**config.mk**
```make
export PLATFORM = ihp-sg13g2
export DESIGN_NAME = fifo_rd_fwft_flat
export DESIGN_NICKNAME = d
export VERILOG_FILES = /design/src/rtl/fifo_rd_fwft_if.sv /design/src/rtl/fifo_rd_fwft.sv /design/src/flat_wrapper.sv
export SDC_FILE = /design/constraint.sdc
export NUM_CORES = 1
export LEC_CHECK = 0
export BUFFER_PORTS_ARGS = -buffer_cell sg13g2_buf_2
export CAP_MARGIN = 25
export CORE_MARGIN = 20
export CORE_UTILIZATION = 45
export CTS_BUF_LIST = sg13g2_buf_8 sg13g2_buf_16
export DETAILED_ROUTE_END_ITERATION = 12
export GPL_TIMING_DRIVEN = 0
export PLACE_DENSITY = 0.75
export SYNTH_ARGS = -nofsm -noshare
export SYNTH_HDL_FRONTEND = slang
export SYNTH_SLANG_ARGS = --single-unit
```
**constraint.sdc**
```tcl
create_clock -name rd_clk -period 1.15 [get_ports rd_clk]
set_clock_uncertainty 0.2 [all_clocks]
set_input_delay 0 -clock rd_clk [delete_from_list [all_inputs] [get_ports rd_clk]]
set_output_delay 0 -clock rd_clk [all_outputs]
set_load 0.02 [all_outputs]
```
**src/rtl/fifo_rd_fwft_if.sv**
```systemverilog
// Read-side bundle between the FWFT output stage, the read-pointer/RAM logic and the consumer.
// master = the FWFT stage; slave = the pointer/RAM source plus consumer side.
interface fifo_rd_fwft_if #(
    parameter int DATA_WIDTH = 8
);
    logic                  fifo_empty;
    logic                  rd_en;
    logic [DATA_WIDTH-1:0] mem_rdata;
    logic [DATA_WIDTH-1:0] dout;
    logic                  dout_valid;
    logic                  dout_ready;
    logic [1:0]            occ;

    modport master (
        input  fifo_empty, mem_rdata, dout_ready,
        output rd_en, dout, dout_valid, occ
    );

    modport slave (
        output fifo_empty, mem_rdata, dout_ready,
        input  rd_en, dout, dout_valid, occ
    );
endinterface

```
**src/rtl/fifo_rd_fwft.sv**
```systemverilog
// First-word-fall-through read stage: head+skid buffer over a 1-cycle-latency RAM read port.
// Optional FIFO_RD_STATS_EN adds a saturating consumer-underrun counter on port stall_cnt.
module fifo_rd_fwft #(
    parameter int DATA_WIDTH = 8
) (
    input  logic             rd_clk,
    input  logic             rd_rst,
    fifo_rd_fwft_if.master   bus
`ifdef FIFO_RD_STATS_EN
    ,
    output logic [15:0]      stall_cnt
`endif
);
    // Handshake: a word moves to the consumer on any rd_clk edge where dout_valid and
    // dout_ready are both high; dout_valid never drops without such a transfer (or reset).
    typedef enum logic [1:0] {
        EMPTY = 2'd0,
        ONE   = 2'd1,
        TWO   = 2'd2
    } state_t;

    state_t                r_state;
    logic                  r_inflight;
    logic [DATA_WIDTH-1:0] r_head;
    logic [DATA_WIDTH-1:0] r_skid;

    logic       w_valid;
    logic       w_pop;
    logic       w_fill;
    logic [2:0] w_level;
    logic       w_rd_en;

    assign w_valid = (r_state != EMPTY);
    assign w_pop   = w_valid & bus.dout_ready;
    assign w_fill  = r_inflight;
    // Buffered plus in-flight words; a read is only issued if its word is guaranteed a slot.
    assign w_level = {1'b0, r_state} + {2'b00, r_inflight};
    assign w_rd_en = ~rd_rst & ~bus.fifo_empty &
                     ((w_level < 3'd2) | ((w_level == 3'd2) & w_pop));

    assign bus.rd_en      = w_rd_en;
    assign bus.dout       = r_head;
    assign bus.dout_valid = w_valid;
    assign bus.occ        = r_state;

    always_ff @(posedge rd_clk) begin
        if (rd_rst) begin
            r_state    <= EMPTY;
            r_inflight <= 1'b0;
            r_head     <= '0;
            r_skid     <= '0;
        end else begin
            r_inflight <= w_rd_en;
            case (r_state)
                EMPTY: begin
                    if (w_fill) begin
                        r_head  <= bus.mem_rdata;
                        r_state <= ONE;
                    end
                end
                ONE: begin
                    if (w_fill && !w_pop) begin
                        r_skid  <= bus.mem_rdata;
                        r_state <= TWO;
                    end else if (w_fill && w_pop) begin
                        r_head  <= bus.mem_rdata;
                    end else if (w_pop) begin
                        r_state <= EMPTY;
                    end
                end
                TWO: begin
                    if (w_pop) begin
                        r_head <= r_skid;
                        if (w_fill) begin
                            r_skid <= bus.mem_rdata;
                        end else begin
                            r_state <= ONE;
                        end
                    end
                end
                default: r_state <= EMPTY;
            endcase
        end
    end

    // A word arriving while both slots are held and nothing leaves would be lost.
    a_no_overfill: assert property (@(posedge rd_clk) disable iff (rd_rst)
        !((r_state == TWO) && r_inflight && !w_pop));

`ifdef FIFO_RD_STATS_EN
    logic [15:0] r_stall_cnt;

    always_ff @(posedge rd_clk) begin
        if (rd_rst) begin
            r_stall_cnt <= '0;
        end else if (bus.dout_ready && !w_valid && (r_stall_cnt != 16'hFFFF)) begin
            r_stall_cnt <= r_stall_cnt + 16'd1;
        end
    end

    assign stall_cnt = r_stall_cnt;
`endif
endmodule
```
**src/flat_wrapper.sv**
```systemverilog
// flat-port wrapper written by rule: the top's interface ports become plain ports
module fifo_rd_fwft_flat 
#(
    parameter int DATA_WIDTH = 8
)
  (rd_clk, rd_rst, bus_fifo_empty, bus_mem_rdata, bus_dout_ready, bus_rd_en, bus_dout, bus_dout_valid, bus_occ);
  fifo_rd_fwft_if #(.DATA_WIDTH(DATA_WIDTH)) bus_i ();
  input  logic rd_clk;
  input  logic rd_rst;
  input wire logic [$bits(bus_i.fifo_empty)-1:0] bus_fifo_empty;
  input wire logic [$bits(bus_i.mem_rdata)-1:0] bus_mem_rdata;
  input wire logic [$bits(bus_i.dout_ready)-1:0] bus_dout_ready;
  output wire logic [$bits(bus_i.rd_en)-1:0] bus_rd_en;
  output wire logic [$bits(bus_i.dout)-1:0] bus_dout;
  output wire logic [$bits(bus_i.dout_valid)-1:0] bus_dout_valid;
  output wire logic [$bits(bus_i.occ)-1:0] bus_occ;
  assign bus_i.fifo_empty = bus_fifo_empty;
  assign bus_i.mem_rdata = bus_mem_rdata;
  assign bus_i.dout_ready = bus_dout_ready;
  assign bus_rd_en = bus_i.rd_en;
  assign bus_dout = bus_i.dout;
  assign bus_dout_valid = bus_i.dout_valid;
  assign bus_occ = bus_i.occ;
  fifo_rd_fwft #(.DATA_WIDTH(DATA_WIDTH)) u_core (.rd_clk(rd_clk), .rd_rst(rd_rst), .bus(bus_i));
endmodule
```
After elaboration in Yosys (flattened, before gate mapping)
Cells that the tools add are included.
{"block": "word_totals", "mem_bits_ro": 0, "regBits": 19, "input_bits": 12, "memories": 0, "ramBits": 0, "out_inout_bits": 12, "latchBits": 0}
{"block": "op_classes", "div_mod_pow": 0, "multipliers": 0, "n_reduce_logical": 10, "n_bitwise": 7, "n_lt_le_gt_ge": 1, "muxes": 15, "addsub": 1, "eq_ne": 12, "shift": 0}
{"cell": "$mux W8", "n": 6}
{"cell": "$pmux W8 S3", "n": 1}
{"cell": "$pmux W8 S2", "n": 1}
{"cell": "$mux W2", "n": 6}
{"cell": "$ne A2 B1 Y1 const B", "n": 5}
{"cell": "$reduce_and A5 Y1", "n": 2}
{"cell": "$pmux W2 S3", "n": 1}
{"cell": "$and A1 B1 Y1", "n": 4}
{"cell": "$ne A2 B2 Y1 const B", "n": 2}
{"cell": "$reduce_and A4 Y1", "n": 1}
{"cell": "$reduce_bool A2 Y1", "n": 2}
{"cell": "$add A2 B1 Y3", "n": 1}
{"cell": "$eq A3 B2 Y1 const B", "n": 1}
{"cell": "$lt A3 B2 Y1 const B", "n": 1}
{"cell": "$ne A3 B1 Y1 const B", "n": 1}
{"cell": "$ne A3 B2 Y1 const B", "n": 1}
{"cell": "$reduce_bool A3 Y1", "n": 1}
{"cell": "$eq A2 B1 Y1 const B", "n": 1}
{"cell": "$eq A2 B2 Y1 const B", "n": 1}
{"cell": "$logic_and A1 B1 Y1", "n": 2}
{"cell": "$logic_not A2 Y1", "n": 1}
{"cell": "$not A1 Y1", "n": 2}
{"cell": "$logic_not A1 Y1", "n": 1}
{"cell": "$or A1 B1 Y1", "n": 1}

Logic depth before layout (Yosys ltp)
Gate-level depths: netlist (run 1).
{"block": "depth", "word_depth": 6, "ltp_mapped": 5, "mapped_depth_nobuf": 4}

Worst setup path before layout (run 1)
Ideal clock, no wire load.
{"block": "synth_path", "kind": "reg-to-reg", "from": "register u_core.r_state[1], in the netlist u_core.bus.occ[1]", "to": "register u_core.r_skid[0]", "synth_period_minus_slack_ns": 1.134, "setup_slack_ns": 0.016, "t_arrival_ns": 0.812, "setup_ns": 0.122, "path_buffers": 1, "stages_incl_launch_ff": 6, "cell_sequence": "dfrbpq_1 > nand3b_1 > o21ai_1 > and2_2 > buf_8 > mux2_1"}
{"block": "synth_between", "elab_chain_len": 6}
{"element": "start: declaration", "line": "fifo_rd_fwft.sv:22", "source": "state_t r_state;"}
{"element": "start signal: assignment", "line": "fifo_rd_fwft.sv:48", "source": "r_state <= EMPTY;"}
{"element": "start signal: assignment", "line": "fifo_rd_fwft.sv:58", "source": "r_state <= ONE;"}
{"element": "start signal: assignment", "line": "fifo_rd_fwft.sv:64", "source": "r_state <= TWO;"}
{"element": "$reduce_bool A2 Y1", "line": "fifo_rd_fwft.sv:33", "source": "assign w_valid = (r_state != EMPTY);"}
{"element": "$and A1 B1 Y1", "line": "fifo_rd_fwft.sv:34", "source": "assign w_pop = w_valid & bus.dout_ready;"}
{"element": "$logic_not A1 Y1", "line": "fifo_rd_fwft.sv:62", "source": "if (w_fill && !w_pop) begin"}
{"element": "$logic_and A1 B1 Y1", "line": "fifo_rd_fwft.sv:62"}
{"element": "$ne A2 B1 Y1 (no source line)"}
{"element": "$reduce_and A4 Y1 (no source line)"}
{"element": "end signal: assignment", "line": "fifo_rd_fwft.sv:63", "source": "r_skid <= bus.mem_rdata;"}
{"element": "end signal: assignment", "line": "fifo_rd_fwft.sv:75", "source": "r_skid <= bus.mem_rdata;"}
{"element": "end: declaration", "line": "fifo_rd_fwft.sv:25", "source": "logic [DATA_WIDTH-1:0] r_skid;"}
Parallel ways exist; a longest one is shown, timed or not.
A chain may end at the register's enable or synchronous reset.

Worst setup path in the final report (run 1)
{"block": "layout_path", "from": "register u_core.r_state[1], in the netlist u_core.bus.occ[1]", "to": "register u_core.r_skid[5]"}
Same word-level chain as after synthesis.

==> impl_metrics.tcl, run 1 <==
set metrics [dict create \
    use_metal2_pct 12.9 \
    outcome "finished with violations" \
    dr_wl_metal3_um 1480 \
    p_total_mw 1.62 \
    clock.fmax_ghz 0.864 \
    holdPathStages 4 \
    wl_per_cell_um 20.2 \
    relSlewSlack_pct 93.3 \
    drt-pass1-iter-count 4 \
    dr.first_iter.drc_count 43 \
    antenna_found_initial 0 \
    ys_ff_latch 19 \
    h-tree-depth 2 \
    cts_buffer_depth 2 \
    yosysWarningCount 1 \
    grt_max_degree 9 \
    place_hpwl_um 2550 \
    synth.area.top_cells "dfrbpq_1, mux2_1, nor2b_1" \
    yosysUniqueCellTypes 17 \
    io_pins 24 \
    die_h_um 105 \
    drv_cap 0 \
    syn_to_final_growth_pct 38.9 \
    hp-class "input port to register" \
    drv_slew 0 \
    synth_area_per_cell_um2 17.1 \
    grt_setup_unrepaired "yes" \
    cts_root_buffer "buf_8" \
    fp.dieW_um 105 \
    grt_overflow 0 \
    violations "negative setup slack" \
    required_ns 0.97 \
    post-route-worst-setup-slack_ns -0.00726 \
    num_rows 16 \
    worst_slew_pin_slew_ns 0.167 \
    nWellTaps 0 \
    coreArea_um2 3890 \
    arrival_ns 0.98 \
    rr_worst_depth 6 \
    drive_above_1_share_pct 22.3 \
    finalWorstPathRequiredPeriod_ns 1.16 \
    vias 886 \
    routed_wl_um 3540 \
    wl_metal4_um 45 \
    ys_seq_area_share_pct 49.4 \
    die-area_um2 11000 \
    grt_pass1_wl_um 5670 \
    netlist_area_um2 1880 \
    power.leakage_nw 98.6 \
    grtUsageTotal_pct 4.87 \
    final-hold-violation-count 0 \
    critical_path_class "register to register" \
    dpl_cell_area_um2 2240 \
    use_metal3_pct 7.34 \
    netlist_instances 110 \
    synth_area_leader_cell "dfrbpq_1" \
    use_metal4_pct 0 \
    drv_fanout 0 \
    startpoint_type "register" \
    busiest_layer "Metal2" \
    insertion_delay_ns 0.14 \
    via_per_inst 5.06 \
    fin_crit_sh_pct 101 \
    cp-end-kind "register" \
    cp_max_fo 8 \
    final_area_um2 2620 \
    cts_tree "built" \
    route.antenna.remaining_nets 0 \
    synth_top_area_share_pct 49.4 \
    p_per_area_nw_per_um2 618 \
    finalSetupViolCount 8 \
    clock_sinks 19 \
    fill_cells 191 \
    peakVddDrop_uv 6110 \
    metal2_length_um 2020 \
    drc_errors 0 \
    io_buffers 22 \
    tns_ns -0.0335 \
    final_nets 188 \
    cts.reportedPaths.clkPinSlew_ns 0.03 \
    cts_buffers 5 \
    place_congestion 0.478 \
    initial_core_util_pct 48.4 \
    grt_pass1_vias 968 \
    diodes 0 \
]
synthesized netlist by cell type:
cell type  count
o21ai_1        4
buf_1          2
nor2b_1       19
nand2b_1       4
nand2_1        3
nor3_1        10
buf_8          1
nand2b_2       1
nor2_1        18
inv_1          2
buf_2          4
and2_2         1
tiehi          1
a22oi_1        4
nand3b_1       1
mux2_1        16
dfrbpq_1      19
path summary, 6_finish.rpt:
path                                            to  slack [ns]               start
worst min register to register  u_core.bus.dout[3]        0.11  u_core.bus.dout[3]
worst max register to register    u_core.r_skid[5]      -0.007   u_core.bus.occ[1]
worst max-delay path              u_core.r_skid[5]      -0.007   u_core.bus.occ[1]
worst min-delay path             u_core.r_inflight        0.06      bus_dout_ready
per-layer routing:
| layer | up-vias | part of all wire, % |
|---|---|---|
| Metal5 | - | 0 |
| Metal4 | 0 | 1.3 |
| Metal3 | 8 | 42 |
| Metal2 | 388 | 57 |
| Metal1 | 490 | - |
report_power, final:
group | switching, mW | total [mW] | internal (mW)
Combinational | 0.0833 | 0.176 | 0.0926
Sequential | 0.0115 | 0.943 | 0.932
Clock | 0.175 | 0.498 | 0.322
Total | 0.270 | 1.62 | 1.35
what timing repair did:
action | CTS | global route
pin swaps | 0 | 0
endpoints found under the setup margin | 15 | 17
resized for setup | 3 | 3
hold buffers | 12 | 0
setup buffers | 0 | 3
hold endpoints to repair | 20 | 0
through the flow:
stage | hold WS, ns | utilization [%] | std cells | worst slack [ns]
CTS | 0.00307 | 66.3 | 172 | 0.0123
finish | 0.0551 | 67.3 | 175 | -0.00726
global placement | -0.0721 | 56.9 | 150 | 0.0205
global route | 0.0744 | 67.3 | 175 | -0.0559
detailed placement | -0.0676 | 57.6 | 154 | -0.0719
floorplan | -0.142 | - | 128 | 0.0164
worst max-delay path: stages, from the launching register on:
cell	delay [ns]
dfrbpq_2	0.19
buf_8	0.08
nand3b_1	0.13
o21ai_1	0.07
and2_2	0.13
buf_8	0.09
mux2_1	0.16
state kept, by name, summed over array words and instances, names as in the netlist:
name,count
u_core.bus.dout,8
u_core.r_skid,8
u_core.r_inflight,1
u_core.bus.occ,2
cells by family (layout without fill, tap and decap cells):
family                 count (synthesis)  in the layout  share of synthesized area, %
buffers and inverters                  9             56                          4.53
multiplexers                          16             16                          15.4
AO/OA/AOI/OAI                          8              8                          4.23
AND/OR/NAND/NOR                       57             57                          26.0
flip-flops                            19             19                          49.4
other                                  1             19                         0.385
layout by cell type, fill, tap and decap left out:
| cell type | count |
|---|---|
| buf_2 | 26 |
| nor2b_1 | 19 |
| tiehi | 19 |
| nor2_1 | 18 |
| dfrbpq_1 | 17 |
| mux2_1 | 16 |
| dlygate4sd3_1 | 12 |
| nor3_1 | 9 |
| buf_1 | 8 |
| buf_8 | 7 |
| a22oi_1 | 4 |
| o21ai_1 | 4 |
| inv_1 | 3 |
| nand2_1 | 3 |
| nand2b_1 | 3 |
| nand2b_2 | 2 |
| dfrbpq_2 | 2 |
| nor3_2 | 1 |
| nand3b_1 | 1 |
| and2_2 | 1 |
layout make-up:
class,instances,area (µm²),area share (%)
buffer,7,74.4,2.84
inverter,2,10.9,0.416
timing repair buffer,41,463,17.7
multi-input combinational,81,873,33.4
clock inverter,1,5.44,0.208
clock buffer,5,118,4.51
tie,19,138,5.27
sequential,19,934,35.7
No activity file was read; power rests on OpenSTA's default activity.
==> inputs of run 2 (changes only) <==
CORE_AREA = 20 20 83 86   (was unset)
CORE_MARGIN = unset   (was 20)
CORE_UTILIZATION = unset   (was 45)
DIE_AREA = 0 0 103 106   (was unset)
PLACE_DENSITY = 0.8   (was 0.75)
==> impl_metrics.tcl, run 2 (same netlist as run 1, synthesis figures left out) <==
set metrics [dict create \
    outcome "finished with violations" \
    violations "negative setup slack" \
    drv_slew 0 \
    grt_pass1_wl_um 5620 \
    hp-start "bus_dout_ready" \
    finalWorstPathRequiredPeriod_ns 1.16 \
    grt_setup_unrepaired "yes" \
    io_pins 24 \
    diodes 0 \
    cts_root_buffer "buf_8" \
    cp_num_buf_inv 2 \
    place_inst 154 \
    drive_above_1_share_pct 27.2 \
    rr_endpoint "u_core.r_skid[3]" \
    startpoint_type "register" \
    syn_to_final_growth_pct 40.5 \
    post-route-worst-setup-slack_ns -0.0117 \
    h-tree-depth 2 \
    drv_cap 0 \
    top_layer "Metal4" \
    wl_metal4_um 72 \
    fin_util_pct 70.1 \
    final-hold-violation-count 0 \
    clock.fmax_ghz 0.861 \
    routed_wl_um 3530 \
    final_cell_mix "buf_2, nor2b_1, tiehi" \
    reg2reg_slack_ns -0.01 \
    cts_buffer_depth 2 \
    holdPathEnd "u_core.bus.occ[1]" \
    grt_pass1_vias 928 \
    place_congestion 0.493 \
    arrival_ns 0.98 \
    cp_max_fo 8 \
    metal2_length_um 2010 \
    cp-end-kind "register" \
    worst_slew_pin_slew_ns 0.226 \
    peakVddDrop_uv 2720 \
    p_total_mw 1.61 \
    cts.reportedPaths.clkPinSlew_ns 0.03 \
    insertion_delay_ns 0.14 \
    crit_top_cell "buf_8" \
    grtUsageTotal_pct 4.76 \
    critical_path_class "register to register" \
    drt-pass1-iter-count 4 \
    critPathTopFamily "simple AND/OR/NAND/NOR gates" \
    grt_overflow 0 \
    relSlewSlack_pct 91.0 \
    nWellTaps 0 \
    cpMaxStageDelayCell "dfrbpq_2" \
    crit_cells 6 \
    wl_per_cell_um 20.4 \
    final_nets 186 \
    final_area_um2 2650 \
    cts_buffers 5 \
    finalNonFillerCells 173 \
    hp-class "input port to register" \
    die_h_um 106 \
    antenna_found_initial 0 \
    dr_wl_metal3_um 1450 \
    via_per_inst 5.21 \
    required_ns 0.97 \
    rr_worst_depth 6 \
    die-area_um2 10900 \
    dr.first_iter.drc_count 54 \
    place_hpwl_um 2550 \
    route.antenna.remaining_nets 0 \
    finalSetupViolCount 8 \
    holdPathStages 4 \
    cts_tree "built" \
    path_cells "buf_8 -> nand3b_1 -> o21ai_1 -> and2_2 -> buf_8 -> mux2_1" \
    p_per_area_nw_per_um2 610 \
    dpl_cell_area_um2 2240 \
    clock_sinks 19 \
    drv_fanout 0 \
    fin_crit_sh_pct 101 \
    final_common_cell "buf_2" \
    coreArea_um2 3770 \
    num_rows 16 \
    place_ws_ns -0.0651 \
    fp.dieW_um 103 \
    power.leakage_nw 87.3 \
    io_buffers 22 \
    vias 902 \
    initial_core_util_pct 49.9 \
    cp_slowest_stage_delay_ns 0.19 \
    r2r-start "u_core.bus.occ[1]" \
    drc_errors 0 \
    grt_max_degree 9 \
]
-- run 2: how the worst max path moves through the flow --
stage,slack [ns],startpoint,end
final,-0.01,u_core.bus.occ[1],u_core.r_skid[3]
after global routing,-0.06,u_core.bus.occ[1],u_core.r_skid[7]
after CTS,0.005,u_core.bus.occ[1],u_core.r_skid[3]
after detailed placement,-0.07,u_core.bus.occ[1],u_core.r_skid[3]
after global placement,0.02,u_core.bus.occ[1],u_core.r_skid[4]
after floorplan,0.02,u_core.bus.occ[1],u_core.r_skid[0]
-- run 2: final cells by class --
type | count | area [µm²]
Fill cell | 187 | 1130
Sequential cell | 19 | 934
Multi-Input combinational cell | 81 | 914
Timing Repair Buffer | 39 | 439
Tie cell | 19 | 138
Clock buffer | 5 | 118
Buffer | 7 | 85.3
Inverter | 2 | 10.9
Clock inverter | 1 | 5.44
-- run 2: stage by stage --
stage	hold WS (ns)	setup TNS, ns
2_1_floorplan	-0.142	0
3_3_place_gp	-0.0703	0
3_5_place_dp	-0.0672	-0.484
4_1_cts	0.00684	0
5_1_grt	0.0620	-0.744
6_report	0.0220	-0.0551
-- run 2: metal layers --
layer	global-route usage (%)	vias up
Metal1	-	488
Metal2	13.2	397
Metal3	6.81	17
Metal4	0	0
Metal5	0	-
-- run 2: tightest hold or removal path: stages --
cell	delay [ns]
buf_2	0.08
nand2b_1	0.10
a22oi_1	0.10
nor2_1	0.04
-- run 2: timing repair --
action | 4_1_cts | 5_1_grt
gates resized for setup | 3 | 13
setup buffers | 1 | 1
hold buffers | 11 | 0
endpoints found under the setup margin | 10 | 17
pin swaps | 1 | 5
endpoints found under the hold margin | 20 | 0
-- run 2: power by group --
part           switching, mW  total, mW  internal (mW)
combinational         0.0878      0.182         0.0945
sequential            0.0132      0.945          0.932
clock                  0.164      0.486          0.322
total                  0.265       1.61           1.35
==> inputs of run 3 (changes only) <==
ABC_AREA = 1   (was unset)
PLACE_DENSITY = 0.79   (was 0.8)
==> impl_metrics.tcl, run 3 <==
set metrics [dict create \
    outcome "finished with violations" \
    violations "negative hold slack, negative setup slack" \
    synth_area_per_cell_um2 14.3 \
    power.leakage_nw 84.2 \
    post-route-worst-setup-slack_ns -0.0388 \
    peakVddDrop_uv 4570 \
    final_nets 223 \
    rr_endpoint "u_core.bus.dout[2]" \
    grtUsageTotal_pct 5.97 \
    grt_setup_unrepaired "yes" \
    netlist_area_um2 1860 \
    startpoint_type "register" \
    ys_ff_latch 19 \
    vias 1131 \
    io_buffers 23 \
    synth.area.top_cells "dfrbpq_1, o21ai_1, nand2_1" \
    drv_slew 0 \
    relSlewSlack_pct 92.3 \
    clock_sinks 19 \
    h-tree-depth 2 \
    grt_overflow 0 \
    finalWorstPathRequiredPeriod_ns 1.19 \
    holdPathStages 3 \
    cts_buffers 5 \
    use_metal3_pct 8.20 \
    via_per_inst 5.39 \
    critical_path_class "register to register" \
    arrival_ns 1.00 \
    final_common_cell "buf_2" \
    fin_util_pct 76.5 \
    place_congestion 0.493 \
    hp-class "input port to register" \
    cp-end-kind "register" \
    drt-pass1-iter-count 4 \
    num_rows 16 \
    final-hold-violation-count 1 \
    dpl_cell_area_um2 2240 \
    coreArea_um2 3770 \
    tns_ns -0.0673 \
    place_hpwl_um 2890 \
    drc_errors 0 \
    required_ns 0.96 \
    reg2reg_slack_ns -0.04 \
    wl_per_cell_um 22.1 \
    drive_above_1_share_pct 32.9 \
    syn_to_final_growth_pct 54.9 \
    ys.flop_type "dfrbpq_1" \
    finalSetupViolCount 3 \
    rr_worst_depth 9 \
    synth_area_leader_cell "dfrbpq_1" \
    cts_tree "built" \
    use_metal2_pct 16.9 \
    route.antenna.remaining_nets 0 \
    p_total_mw 1.63 \
    drv_fanout 0 \
    antenna_found_initial 0 \
    insertion_delay_ns 0.14 \
    dr.first_iter.drc_count 100 \
    cts_root_buffer "buf_8" \
    io_pins 24 \
    grt_pass1_vias 1111 \
    r2r-start "u_core.bus.occ[1]" \
    cts.reportedPaths.clkPinSlew_ns 0.03 \
    netlist_instances 130 \
    synth_top_area_share_pct 50.0 \
    cts_buffer_depth 2 \
    grt_max_degree 9 \
    final_area_um2 2890 \
    clock.fmax_ghz 0.841 \
    use_metal4_pct 0.138 \
    cp_max_fo 8 \
    initial_core_util_pct 49.4 \
    routed_wl_um 4640 \
    die-area_um2 10900 \
    diodes 0 \
    fp.dieW_um 103 \
    busiest_layer "Metal2" \
    synth_common_cells "dfrbpq_1, nand2_1, o21ai_1" \
    drv_cap 0 \
    crit_end "u_core.bus.dout[2]" \
    grt_pass1_wl_um 6950 \
    nWellTaps 0 \
    ys_seq_area_share_pct 50.0 \
    final_cell_mix "buf_2, tiehi, o21ai_1" \
    p_per_area_nw_per_um2 564 \
    fin_crit_sh_pct 103 \
    yosysUniqueCellTypes 18 \
    fin_hold_ws_ns -0.00719 \
    die_h_um 106 \
    yosysWarningCount 1 \
    worst_slew_pin_slew_ns 0.194 \
    startpoint "u_core.bus.occ[1]" \
]
-- run 3: changes by cell type after synthesis, sizes merged, moves of 4 or more --
cell / delta
a21oi: +4
a22oi: -4
buf: -4
inv: +14
mux2: -16
nand2: +20
nand2b: +4
nand3: +9
nor2b: -11
nor3: -10
o21ai: +14
-- run 3: cells by family after synthesis --
| group | after synthesis | synth area share [%] |
|---|---|---|
| AND/OR/NAND/NOR | 69 | 31.5 |
| AO/OA/AOI/OAI | 22 | 10.7 |
| flip-flops | 19 | 50.0 |
| buffers and inverters | 19 | 7.40 |
| other | 1 | 0.389 |
-- run 3: final cells by class --
cell class | count | area (µm²)
fill | 148 | 887
buffer | 3 | 45.4
multi-input combinational | 91 | 849
timing repair buffer | 56 | 680
clock inverter | 1 | 5.44
tie | 19 | 138
inverter | 16 | 116
sequential | 19 | 934
clock buffer | 5 | 118
-- run 3: metrics by stage --
stage	worst slack (ns)	instances
2_1_floorplan	0.0462	148
3_3_place_gp	0.0216	171
3_5_place_dp	-0.183	176
4_1_cts	0.00495	207
5_1_grt	-0.0987	210
6_report	-0.0388	210
-- run 3: power breakdown --
part	total (mW)	switching (mW)	internal, mW
logic	0.182	0.0954	0.0862
clock network	0.504	0.182	0.323
registers	0.943	0.0108	0.932
-- run 3: how the worst min path moves through the flow --
stage | startpoint | endpoint | slack (ns)
final | bus_dout_ready | u_core.r_inflight | -0.007
after CTS | bus_dout_ready | u_core.r_inflight | -0.03
after global routing | bus_dout_ready | u_core.bus.occ[1] | 0.01
after global placement | bus_fifo_empty | u_core.r_inflight | -0.07
after floorplan | rd_rst | u_core.bus.occ[1] | -0.15
after detailed placement | bus_fifo_empty | u_core.r_inflight | -0.06
-- run 3: what timing repair did --
| item | 4_1_cts | 5_1_grt |
|---|---|---|
| pin swaps | 5 | 14 |
| resized for setup | 17 | 22 |
| endpoints found under the setup margin | 16 | 16 |
| hold buffers | 13 | 0 |
| setup buffers | 12 | 4 |
| endpoints found under the hold margin | 20 | 0 |
-- run 3: per-layer routing --
metal   wire, µm  vias to the layer above
Metal1         -                      566
Metal2      2650                      521
Metal3      1770                       44
Metal4       216                        0
Metal5         0                        -
-- run 3: worst max-delay path: stages, from the launching register on --
cell and delay [ns]:
dfrbpq_2 0.20, inv_4 0.04, nor2_2 0.07, buf_2 0.11
inv_4 0.03, buf_8 0.07, buf_16 0.07, o21ai_1 0.13
nor2_2 0.07, nor2_2 0.06
